`config.mk`:
```
export PLATFORM = asap7
export DESIGN_NAME = tt_sweep_capture
export DESIGN_NICKNAME = d
export VERILOG_FILES = /design/src/rtl/tt_sweep_capture.sv
export SDC_FILE = /design/constraint.sdc
export NUM_CORES = 1
export LEC_CHECK = 0
export BUFFER_PORTS_ARGS = -buffer_cell BUFx2_ASAP7_75t_R
export CORE_ASPECT_RATIO = 1.75
export CORE_MARGIN = 2
export CORE_UTILIZATION = 25
export CORNER = BC
export DETAILED_ROUTE_END_ITERATION = 16
export PLACE_DENSITY = 0.43
export SETUP_SLACK_MARGIN = 2.0
export SLEW_MARGIN = 20
export SYNTH_ARGS = -nofsm -noshare
export SYNTH_HDL_FRONTEND = slang
export SYNTH_SLANG_ARGS = --single-unit
```
`constraint.sdc`:
```
# times in ps, capacitances in fF
create_clock -name clk -period 340 [get_ports clk]
set_input_delay 17 -clock clk [delete_from_list [all_inputs] [get_ports clk]]
set_output_delay 17 -clock clk [all_outputs]
set_load 1 [all_outputs]
```
`src/rtl/tt_sweep_capture.sv`:
```
// Exhaustive truth-table capture for a small combinational function with valid/ready hand-off.
// Define TT_SELFDUAL_EN to also register a self-duality flag alongside the captured table.
module tt_sweep_capture #(
    parameter int unsigned N_IN   = 7,
    parameter int unsigned SETTLE = 0,
    localparam int unsigned TT_W  = 2 ** N_IN
) (
    input  logic              clk,
    input  logic              rst,
    input  logic              start,
    output logic [N_IN-1:0]   x_out,
    input  logic              f_in,
    output logic              busy,
    output logic [TT_W-1:0]   tt,
    output logic [N_IN:0]     ones,
    output logic              tt_valid,
    input  logic              tt_ready,
    output logic              self_dual
);

    localparam int unsigned SW = (SETTLE > 0) ? $clog2(SETTLE + 1) : 1;

    typedef enum logic [1:0] {StIdle, StSweep, StDone} state_e;

    state_e            state_q, state_d;
    logic [N_IN-1:0]   idx_q, idx_d;
    logic [SW-1:0]     settle_q, settle_d;
    logic [TT_W-1:0]   tt_q, tt_d;
    logic [N_IN:0]     ones_q, ones_d;
    logic              last_settle;
    logic              last_idx;

    assign last_settle = (settle_q == SW'(SETTLE));
    assign last_idx    = (idx_q == N_IN'(TT_W - 1));

    always_comb begin
        state_d  = state_q;
        idx_d    = idx_q;
        settle_d = settle_q;
        tt_d     = tt_q;
        ones_d   = ones_q;
        case (state_q)
            StIdle: begin
                if (start) begin
                    state_d  = StSweep;
                    idx_d    = '0;
                    settle_d = '0;
                    tt_d     = '0;
                    ones_d   = '0;
                end
            end
            StSweep: begin
                if (last_settle) begin
                    tt_d[idx_q] = f_in;
                    ones_d      = ones_q + {{N_IN{1'b0}}, f_in};
                    settle_d    = '0;
                    // idx stays at TT_W-1 in DONE so x_out holds the last vector
                    if (last_idx) begin
                        state_d = StDone;
                    end else begin
                        idx_d = idx_q + N_IN'(1);
                    end
                end else begin
                    settle_d = settle_q + SW'(1);
                end
            end
            StDone: begin
                if (tt_ready) begin
                    state_d = StIdle;
                end
            end
            default: state_d = StIdle;
        endcase
    end

    always_ff @(posedge clk or posedge rst) begin
        if (rst) begin
            state_q  <= StIdle;
            idx_q    <= '0;
            settle_q <= '0;
            tt_q     <= '0;
            ones_q   <= '0;
        end else begin
            state_q  <= state_d;
            idx_q    <= idx_d;
            settle_q <= settle_d;
            tt_q     <= tt_d;
            ones_q   <= ones_d;
        end
    end

    assign x_out    = idx_q;
    assign tt       = tt_q;
    assign ones     = ones_q;
    assign busy     = (state_q == StSweep) || (state_q == StDone);
    assign tt_valid = (state_q == StDone);

`ifdef TT_SELFDUAL_EN
    logic sd_q, sd_d, sd_calc;

    // Evaluated on tt_d so the bit written on the final sweep edge is included.
    always_comb begin
        sd_calc = 1'b1;
        for (int i = 0; i < int'(TT_W); i++) begin
            if (tt_d[i] == tt_d[int'(TT_W) - 1 - i]) begin
                sd_calc = 1'b0;
            end
        end
    end

    always_comb begin
        sd_d = sd_q;
        if (state_q == StIdle && start) begin
            sd_d = 1'b0;
        end else if (state_q == StSweep && state_d == StDone) begin
            sd_d = sd_calc;
        end
    end

    always_ff @(posedge clk or posedge rst) begin
        if (rst) begin
            sd_q <= 1'b0;
        end else begin
            sd_q <= sd_d;
        end
    end

    assign self_dual = sd_q;
`else
    assign self_dual = 1'b0;
`endif

endmodule

```
# Yosys cells after proc, flatten, opt, wreduce, memory -nomap -nowiden
# Cells that the tools add are included.
[op_classes] n_lt_le_gt_ge=2 n_mux=21 n_eq_ne=8 add_sub_neg=3 n_reduce_logical=8
[ops] op="128-bit 2-to-1 mux" count=2
[ops] op="128-bit one-hot mux with 2 select lines" count=1
[ops] op="128-bit bitwise mux" count=1
[ops] op="7-bit 2-to-1 mux" count=3
[ops] op="8-bit 2-to-1 mux" count=2
[ops] op="8-bit one-hot mux with 2 select lines" count=1
[ops] op="7-bit one-hot mux with 2 select lines" count=1
[ops] op="8-bit by 1-bit adder with 8-bit output" count=1
[ops] op="7-bit by 8-bit < comparator with 1-bit output, second input constant" count=1
[ops] op="2-bit 2-to-1 mux" count=4
[ops] op="2-bit != test, second input constant" count=4
[ops] op="4-bit AND reduction" count=2
[ops] op="7-bit by 1-bit adder with 7-bit output, second input constant" count=1
[ops] op="1-bit demux with 7-bit select" count=1
[ops] op="7-bit equality test, second input constant" count=1
[ops] op="7-bit by 1-bit greater-or-equal comparator with 1-bit output, second input constant" count=1
[ops] op="2-bit one-hot mux with 3 select lines" count=1
[ops] op="1-bit 2-to-1 mux" count=3
[ops] op="3-bit AND reduction" count=1
[ops] op="2-bit by 1-bit equality test with 1-bit output, second input constant" count=1
[ops] op="2-bit equality test, second input constant" count=1
[ops] op="2-bit logical NOT" count=1
[ops] op="2-bit by 1-bit != test with 1-bit output, second input constant" count=1
[ops] op="1-bit one-hot mux with 2 select lines" count=1
[ops] op="5 further kinds" count=5
[totals] input_bits=5 elab_cells=47 out_inout_bits=146 register_bits=146

# Longest topological paths before layout
# Gate-level depths: netlist of run 1.
[depth] word_depth=7 mapped_depth=7 depth_no_buf=4

# Worst setup path after synthesis of run 1
# OpenSTA, ideal clock, no wires.
[synth_path] kind="register to register" startpoint="register state_q[1]" endpoint="register tt_q[84], in the netlist tt[84]" period_less_slack_ps=182.9 path_slack_ps=157.1 n_path_buf=2 t_required_ps=325.4 setup_ps=14.6 stages_incl_launch_ff=6 arrival_ps=168.4 cell_sequence="DFFASRHQNx1 > BUFx3 > AND5x1 > BUFx3 > AND3x1 > OR2x2"
[synth_between] elab_chain_len=3 elab_cells_between_ends=7 cone_classes="eq/ne: 3; mux: 1; reduce/logical: 3"
[synth_lines] item="start, declared" line="25" source="state_e state_q, state_d;"
[synth_lines] item="start signal, assigned" line="78" source="state_q <= StIdle;"
[synth_lines] item="start signal, assigned" line="84" source="state_q <= state_d;"
[synth_lines] item="2-bit by 1-bit equality test with 1-bit output / 2-bit logical NOT (equally long branches)" line="42" source="case (state_q)"
[synth_lines] item="2-bit != test (no source line) / 2-bit nonzero test (equally long branches)"
[synth_lines] item="3-bit AND reduction (no source line)"
[synth_lines] item="end signal, assigned" line="87" source="tt_q <= tt_d;"
[synth_lines] item="end, declared" line="28" source="logic [TT_W-1:0] tt_q, tt_d;"
# Parallel ways exist; a longest one is shown, timed or not.
# A chain may end at the register's enable or synchronous reset.

# Worst setup path in the final report of run 1
[layout_path] startpoint="register state_q[1]" endpoint="output busy"
[layout_between] elab_chain_len=2 elab_cells_between_ends=3 cone_classes="eq/ne: 2; reduce/logical: 1"
[layout_lines] item="2-bit by 1-bit equality test with 1-bit output / 2-bit equality test (equally long branches)" line="95" source="assign busy = (state_q == StSweep) || (state_q == StDone);"
[layout_lines] item="1-bit logical OR (*)" line="95"
[layout_lines] item="end, declared" line="13" source="output logic busy,"
# Every way passes the cells marked *; elsewhere a longest branch is shown, timed or not.

==> flow_summary.json, run 1 <==
{
  "outcome": "finished, final reports clean",
  "holdCritPathClass": "input pin to async pin",
  "netlist_top_cells_area": "DFFASRHQNx1, AOI211x1, AND3x1",
  "clk_pin_slew_ps": 11,
  "yosysUniqueCellTypes": 41,
  "cts_tree": "done",
  "cts_resized": 0,
  "setup_viol": 0,
  "route.m4.wl_um": 276,
  "p_sw_share_pct": 36.17,
  "clock_skew_ps": 5.356,
  "drt_iter0_markers": 147,
  "switchingPower_mw": 1.051,
  "areaGrowthSynthToFinish_pct": 21.20,
  "fin_crit_sh_pct": 73.80,
  "cp.required_ps": 323,
  "wl_per_cell_um": 2.553,
  "ctsLongestPathBuffers": 2,
  "pwr-share-clk_pct": 29.9,
  "rr_worst_depth": 4,
  "grtUsageTotal_pct": 5.901,
  "drv_slew": 0,
  "clock_latency_ps": 61,
  "root_buffer": "BUFx8",
  "fp.dieH_um": 33.39,
  "vias": 8489,
  "final_core_util_pct": 30.63,
  "viasPerCell": 6.364,
  "grt_pass1_vias": 7802,
  "yosysTopAreaCell": "DFFASRHQNx1",
  "nNetsFinal": 1110,
  "critPathKind": "flip-flop to primary output",
  "yosysMostFrequentCell": "DFFASRHQNx1",
  "drc_errors": 0,
  "cts_max_level": 4,
  "p_int_mw": 1.854,
  "dpl.cell_count": 1293,
  "grt-ovfl-total": 0,
  "hpwl_mm": 2.335,
  "power_density_nw_per_um2": 19430,
  "ant_nets": 0,
  "drv_cap": 0,
  "synthFlopType": "DFFASRHQNx1",
  "diodes": 0,
  "post-route-min-period_ps": 250.9,
  "die-area_sq_um": 694.2,
  "gp_congestion": 0.5252,
  "cpMaxStageDelayCell": "DFFASRHQNx1",
  "grt_max_degree": 77,
  "r2r_start": "state_q[1]",
  "tightest_slew_ps": 145.7,
  "irDropWorstVdd_mv": 6.430,
  "syn-cell-area_sq_um": 123.4,
  "cpLargestDelayFamily": "flip-flops",
  "crit_path_end_kind": "primary output",
  "cts_buffers": 17,
  "syn_avg_cell_area_sq_um": 0.1458,
  "fin_cells": 1334,
  "ys_seq_elements": 145,
  "core-area_sq_um": 488.1,
  "ios": 151,
  "async_flop_share_pct": 100.0,
  "netlist_top_cells_count": "DFFASRHQNx1, INVx1, AND3x1",
  "worstSetupStartpointType": "flip-flop",
  "p_leak_nw": 65.74,
  "ys_warn_count": 1,
  "syn_inst": 846,
  "path_buf_inv": 2,
  "rrSetupSlack_ps": 92,
  "arrival_ps": 234,
  "finalWirelength_mm": 3.406,
  "fp.dieW_um": 20.79,
  "crit_path_start": "state_q[1]",
  "crit_chain": "INVx1 > AND2x2 > OR2x2 > BUFx2",
  "tns_ps": 0,
  "hold_viol_final": 0,
  "core.rowCount": 108,
  "firstDrtPassIters": 4,
  "fillers": 2389,
  "io_buffers": 149,
  "sequentialPowerShare_pct": 33.9,
  "max_slew_margin_pct": 54.47,
  "grt_pass1_wl_mm": 5.041,
  "wl_m3_mm": 1.714,
  "start_util_pct": 25.27,
  "cp_slowest_stage_delay_ps": 80,
  "drive_gt1_share_pct": 32.74,
  "yosysTopAreaCellShare_pct": 44.55,
  "timing.rr.end": "tt[31]",
  "worst_hold_slack_ps": 3.112,
  "seq_area_frac_synth_pct": 44.55,
  "power_frac_comb_pct": 36.2,
  "rsz0062_at_grt": "false",
  "cts_sinks": 145,
  "wl_m2_mm": 1.322,
  "timing.fmax_mhz": 3985,
  "path_max_fanout": 16
}
power groups by stage:
| stage | sequential [mW] | combinational [mW] | clock, mW |
|---|---|---|---|
| after global placement | 0.999 | 1.07 | 0 |
| after CTS | 0.989 | 1.08 | 0.885 |
| after detailed placement | 1.00 | 1.07 | 0 |
| after floorplan | 0.937 | 0.851 | 0 |
| final | 0.985 | 1.05 | 0.870 |
| after global routing | 1.00 | 1.13 | 0.905 |
cell usage in the layout (no fill, tap or decap), drive strengths merged, types with 2 or more instances in the layout:
cell,netlist,layout
AOI211,125,125
OAI21,4,4
AO21,9,9
INV,149,155
OA21,2,2
NOR2,4,4
AO32,5,5
AND5,6,6
AND2,6,6
OR2,127,127
OR5,2,2
NOR3,3,3
AO33,2,2
NAND2,8,8
AND4,11,11
BUF,80,202
AND3,138,138
DFFASRHQN,145,145
OR4,2,2
TIEHI,1,145
XNOR2,2,2
OR3,9,9
per-layer routing:
layer | part of all wire [%] | GRT usage (%) | up-vias
M7 | 0 | 0 | -
M6 | 0 | 0 | 0
M4 | 8.1 | 2.212 | 75
M1 | - | - | 3188
M2 | 39 | 12.81 | 4851
M5 | 2.8 | 1.550 | 0
M3 | 50 | 12.12 | 375
per-stage QoR:
step | setup WS (ps) | cell area, sq um | total power, mW
global placement | 103.4 | 141.6 | 2.068
floorplan | 51.83 | 129.7 | 1.788
detailed placement | 101.1 | 141.6 | 2.075
finish | 89.07 | 149.5 | 2.905
CTS | 87.49 | 149.5 | 2.954
global route | 78.91 | 149.5 | 3.036
state kept, by name, summed over array words and instances (netlist names):
signal	flops
tt	128
ones	8
x_out	7
state_q	2
kinds of logic after synthesis:
family                    synth area share [%]
AOI/OAI and AO/OA                        20.23
xor gates and xnor gates                0.2600
buffers and inverters                    11.47
DFF                                      44.55
other                                  0.07091
and+or+nand+nor                          23.41
how the worst max path moves through the flow:
stage	end	slack, ps	cells past startpoint
after floorplan	ones[0]	52	1
after global placement	tt[27]	103	4
after detailed placement	tt[36]	101	5
after CTS	busy	87	4
after global routing	busy	79	4
final	busy	89	4
what timing repair did:
| action | 4_1_cts | 5_1_grt |
|---|---|---|
| hold buffers | 9 | 0 |
| setup buffers | 0 | 0 |
| hold endpoints to repair | 45 | 0 |
layout make-up:
class                           count  area [sq um]  area share [%]
Multi-Input combinational cell    470         54.28           36.30
Tap cell                          216         6.299           4.212
Clock inverter                      6        0.4957          0.3315
Inverter                          149         6.736           4.505
Timing Repair Buffer              176         13.62           9.107
Clock buffer                       26         6.751           4.514
Tie cell                          146         6.386           4.271
Sequential cell                   145         54.97           36.76
worst register-to-register path: stages (launching register included):
cell         delay, ps
DFFASRHQNx1         79
AND3x4              57
BUFx6f              50
AOI211x1            28
OR2x2               17
No activity file was read; power rests on OpenSTA's default activity.
==> run 2, diff against run 1 <==
PLACE_DENSITY = 0.44   (was 0.43)
clock period = 220 ps   (was 340 ps; I/O delays follow)
==> run 2 against run 1 <==
Effect of this change:
- wire length decreased by 0.79%
- worst setup slack worse by 78 ps
- clock power up 46%
- critical endpoint is now tt[75]
- non-clock buffer count rose by 38
- sequential power is 49% higher
- clock skew is 1.7 ps higher
- register-to-register slack got worse by 80 ps
==> flow_summary.json, run 2 (synthesized netlist as in run 1, its figures left out) <==
{
  "max_slew_margin_pct": 53.02,
  "tightest_slew_ps": 150.3,
  "grt_pass1_vias": 7880,
  "hpwl_mm": 2.363,
  "cp_slowest_stage_delay_ps": 52,
  "gp_congestion": 0.5286,
  "fp.dieH_um": 33.39,
  "power_density_nw_per_um2": 29570,
  "worstSetupStartpointType": "flip-flop",
  "grt_pass1_wl_mm": 5.031,
  "firstDrtPassIters": 4,
  "wl_per_cell_um": 2.465,
  "power_frac_comb_pct": 39.3,
  "clock_latency_ps": 62,
  "worst_hold_slack_ps": 1.426,
  "diodes": 0,
  "p_leak_nw": 69.82,
  "fp.dieW_um": 20.79,
  "nNetsFinal": 1148,
  "holdCritPathClass": "input pin to flip-flop",
  "core.rowCount": 108,
  "vias": 8677,
  "multi_input_area_sq_um": 54.28,
  "areaGrowthSynthToFinish_pct": 24.04,
  "crit_path_end_kind": "flip-flop",
  "cpMaxStageDelayCell": "DFFASRHQNx1",
  "core-area_sq_um": 488.1,
  "ctsLongestPathBuffers": 2,
  "placed_cell_area_sq_um": 144.8,
  "drt_iter0_markers": 161,
  "p_int_mw": 2.856,
  "rrSetupSlack_ps": 11,
  "drv_slew": 0,
  "p_sw_share_pct": 36.89,
  "path_max_fanout": 20,
  "post-route-min-period_ps": 208.5,
  "finalWirelength_mm": 3.379,
  "pwr-share-clk_pct": 28.2,
  "clock_skew_ps": 7.029,
  "viasPerCell": 6.329,
  "hold_viol_final": 0,
  "drv_cap": 0,
  "start_util_pct": 25.27,
  "drc_errors": 0,
  "tns_ps": 0,
  "path_buf_inv": 2,
  "cts_buffers": 17,
  "rsz0062_at_grt": "false",
  "grtUsageTotal_pct": 5.881,
  "arrival_ps": 254,
  "grt_max_degree": 66,
  "critPathKind": "flip-flop to flip-flop",
  "seqCellArea_sq_um": 54.97,
  "clk_pin_slew_ps": 12,
  "grt-ovfl-total": 0,
  "irDropWorstVdd_mv": 12.53,
  "die-area_sq_um": 694.2,
  "cp.required_ps": 265,
  "cts_tree": "done",
  "fillers": 2344,
  "root_buffer": "BUFx8",
  "ios": 151,
  "setup_viol": 0,
  "io_buffers": 149,
  "fin_crit_sh_pct": 94.78,
  "sequentialPowerShare_pct": 32.6,
  "cpLargestDelayFamily": "buffers and inverters",
  "largest_reg_flops": 128,
  "cts_sinks": 145,
  "cts_max_level": 4,
  "final_area_sq_um": 153.0,
  "layout.cells.most_common_list": "BUFx2, DFFASRHQNx1, TIEHIx1, INVx1, AND3x1",
  "crit_chain": "BUFx3 > AND3x4 > BUFx6f > AOI211x1 > OR2x2",
  "outcome": "finished, final reports clean",
  "ant_nets": 0,
  "drive_gt1_share_pct": 34.89,
  "switchingPower_mw": 1.670,
  "timing.fmax_mhz": 4796,
  "layout_commonest_cell": "BUFx2"
}
## run 2: path summary, 6_finish.rpt
| check | from | end | cells after the start |
|---|---|---|---|
| setup / recovery | state_q[0] | tt[75] | 5 |
| setup reg to reg | state_q[0] | tt[75] | 5 |
| hold / removal | f_in | ones[5] | 5 |
| min in group asynchronous | rst | tt[79] | 6 |
| hold reg to reg | ones[7] | ones[7] | 1 |
| max in group asynchronous | rst | tt[109] | 6 |
## run 2: timing repair
action	in CTS	in global routing
setup buffers	0	5
hold buffers	10	0
endpoints found under the hold margin	39	0
resized for setup	0	2
endpoints found under the setup margin	0	12
## run 2: layout make-up
class	instances	share of cell area [%]
Tie cell	146	4.173
Clock buffer	19	3.735
Clock inverter	12	0.6669
Timing Repair Buffer	214	11.52
Sequential cell	145	35.92
Tap cell	216	4.116
Multi-Input combinational cell	470	35.47
Inverter	149	4.402
## run 2: power by group through the flow
stage               Sequential, mW  Clock (mW)  Combinational [mW]
detailed placement            1.53           0                1.74
finish                        1.47        1.27                1.78
CTS                           1.51        1.30                1.75
global route                  1.50        1.33                1.90
floorplan                     1.44           0                1.32
global placement              1.53           0                1.73
## run 2: stage by stage
step | setup slack [ps] | instances | util [%] | power [mW]
floorplan | 37.06 | 990 | - | 2.759
global placement | 13.38 | 1325 | 29.67 | 3.260
detailed placement | 13.10 | 1325 | 29.67 | 3.271
CTS | 5.342 | 1366 | 31.20 | 4.561
global route | 3.108 | 1371 | 31.35 | 4.725
finish | 11.47 | 1371 | 31.35 | 4.525
## run 2: routing by layer
metal | up-vias | routed length (um) | global-route usage, %
M6 | 0 | 0 | 0
M3 | 337 | 1671 | 11.81
M5 | 0 | 93 | 1.550
M4 | 74 | 235 | 2.050
M2 | 5003 | 1379 | 13.23
M1 | 3263 | - | -
M7 | - | 0 | 0
## run 2: worst reg2reg max path, stage by stage, from the launching register on
cell,delay (ps)
DFFASRHQNx1,52
BUFx3,25
AND3x4,33
BUFx6f,47
AOI211x1,18
OR2x2,17
==> run 3, diff against run 2 <==
CORE_ASPECT_RATIO = default   (was 1.75)
==> run 3 against run 2 <==
Effect of this change:
- the flow now finishes with violations (hold timing)
- sequential share of layout area is 0.17 points higher
- utilization is 0.11 points higher
- wire length increased by 1.2%
- cell area fell by 0.47%
- critical path depth unchanged
- via count rose by 2.2%
- die area decreased by 1.0%
- flip-flop and latch count did not move
- largest cell class unchanged
- largest power group unchanged
==> flow_summary.json, run 3 (synthesized netlist as in run 1, its figures left out) <==
{
  "outcome": "finished, violations left",
  "violations": "hold timing",
  "areaGrowthSynthToFinish_pct": 23.46,
  "cts_tree": "done",
  "fp.dieW_um": 26.21,
  "cts_buffers": 17,
  "wl_m3_mm": 1.605,
  "post-route-min-period_ps": 206.5,
  "clock_latency_ps": 61,
  "power_density_nw_per_um2": 30540,
  "cpLargestDelayFamily": "buffers and inverters",
  "irDropWorstVdd_mv": 7.431,
  "die-area_sq_um": 687.2,
  "timing.fmax_mhz": 4842,
  "drive_gt1_share_pct": 35.17,
  "arrival_ps": 196,
  "clock_skew_ps": 6.072,
  "ios": 151,
  "cts_resized": 0,
  "cts_max_level": 4,
  "vias": 8869,
  "final_core_util_pct": 31.46,
  "power.total_mw": 4.652,
  "tns_ps": 0,
  "finalWirelength_mm": 3.419,
  "hpwl_mm": 2.401,
  "core.rowCount": 81,
  "io_buffers": 149,
  "critPathKind": "flip-flop to primary output",
  "fillers": 2308,
  "crit_chain": "BUFx3 > INVx1 > AND2x2 > OR2x2 > BUFx2",
  "viasPerCell": 6.709,
  "cp_slowest_stage_delay_ps": 42,
  "path_max_fanout": 7,
  "grt_pass1_vias": 7851,
  "ctsLongestPathBuffers": 2,
  "grt-ovfl-total": 0,
  "fin_crit_sh_pct": 93.88,
  "wl_per_cell_um": 2.586,
  "crit_path_end": "busy",
  "gp_congestion": 0.5319,
  "post-cts-setup-buffers": 0,
  "cpMaxStageDelayCell": "DFFASRHQNx1",
  "diodes": 0,
  "setup_slack_ps": 13.46,
  "rsz0062_at_grt": "false",
  "drt_iter0_markers": 169,
  "worst_hold_slack_ps": -0.04842,
  "max_slew_margin_pct": 40.49,
  "drc_errors": 0,
  "hold_viol_final": 1,
  "cts_sinks": 145,
  "holdCritPathClass": "input pin to async pin",
  "layout_commonest_cell": "BUFx2",
  "path_depth": 5,
  "core-area_sq_um": 484.2,
  "rrSetupSlack_ps": 18,
  "firstDrtPassIters": 4,
  "dp_slack_ps": 25.32,
  "cp.required_ps": 209,
  "largest_reg_flops": 128,
  "tightest_slew_ps": 190.4,
  "drv_cap": 0,
  "p_leak_nw": 70.42,
  "grtUsageTotal_pct": 6.042,
  "start_util_pct": 25.48,
  "route.m4.wl_um": 260,
  "clk_pin_slew_ps": 10,
  "nNetsFinal": 1152,
  "root_buffer": "BUFx8",
  "layout.cells.most_common_list": "BUFx2, DFFASRHQNx1, TIEHIx1, INVx1, AND3x1",
  "timing.rr.end": "tt[18]",
  "rr_worst_depth": 5,
  "fp.dieH_um": 26.21,
  "grt_max_degree": 66,
  "ctsHoldBuffers": 11,
  "drv_slew": 0,
  "crit_path_start": "state_q[1]",
  "path_buf_inv": 3,
  "ant_nets": 0,
  "worstSetupStartpointType": "flip-flop",
  "grt_pass1_wl_mm": 5.003,
  "crit_path_end_kind": "primary output",
  "wl_m2_mm": 1.462,
  "r2r_start": "state_q[0]",
  "setup_viol": 0
}
[run 3: changes by cell type in the layout (fill, tap and decap cells not counted), sizes merged]
cell	before	now
BUF	233	249
INV	161	150
[run 3: cell type report]
type / instances / area (sq um) / share of cell area [%]
flip-flops and latches: 145 / 54.97 / 36.09
well taps: 162 / 4.724 / 3.101
multi-input cells: 470 / 54.28 / 35.64
tie cells: 146 / 6.386 / 4.193
clock buffers: 31 / 7.480 / 4.911
inverters: 149 / 6.736 / 4.422
clock inverters: 1 / 0.07290 / 0.04786
repair buffers: 218 / 17.67 / 11.60
[run 3: routing by layer]
layer,track usage (%),part of all wire (%)
M7,0,0
M6,0,0
M5,1.405,2.7
M4,2.742,7.6
M3,11.42,47
M2,14.12,43
[run 3: how the worst min path moves through the flow]
stage	startpoint	endpoint	slack, ps
final	rst	tt[92]	-0.05
after global routing	tt_ready	state_q[1]	2
after CTS	rst	tt[76]	0.7
after detailed placement	rst	tt[105]	34
after global placement	rst	tt[105]	34
after floorplan	tt_ready	state_q[1]	21
[run 3: report_power, final]
part	total [mW]	internal, mW	switching, mW
registers	1.48	1.24	0.241
clock network	1.40	0.947	0.453
logic	1.77	0.832	0.942
[run 3: worst reg2reg max path, delay by kind of cell, from the launching register on]
| kind | cells | stage delay, ps |
|---|---|---|
| buffers and inverters | 2 | 56 |
| AO/OA/AOI/OAI | 1 | 27 |
| flip-flops | 1 | 52 |
| AND/OR/NAND/NOR | 2 | 51 |
[run 3: metrics by stage]
step,cell area (sq um),std cells
3_3_place_gp,144.0,1279
5_1_grt,152.3,1322
3_5_place_dp,144.0,1279
6_report,152.3,1322
2_1_floorplan,129.7,990
4_1_cts,152.3,1322
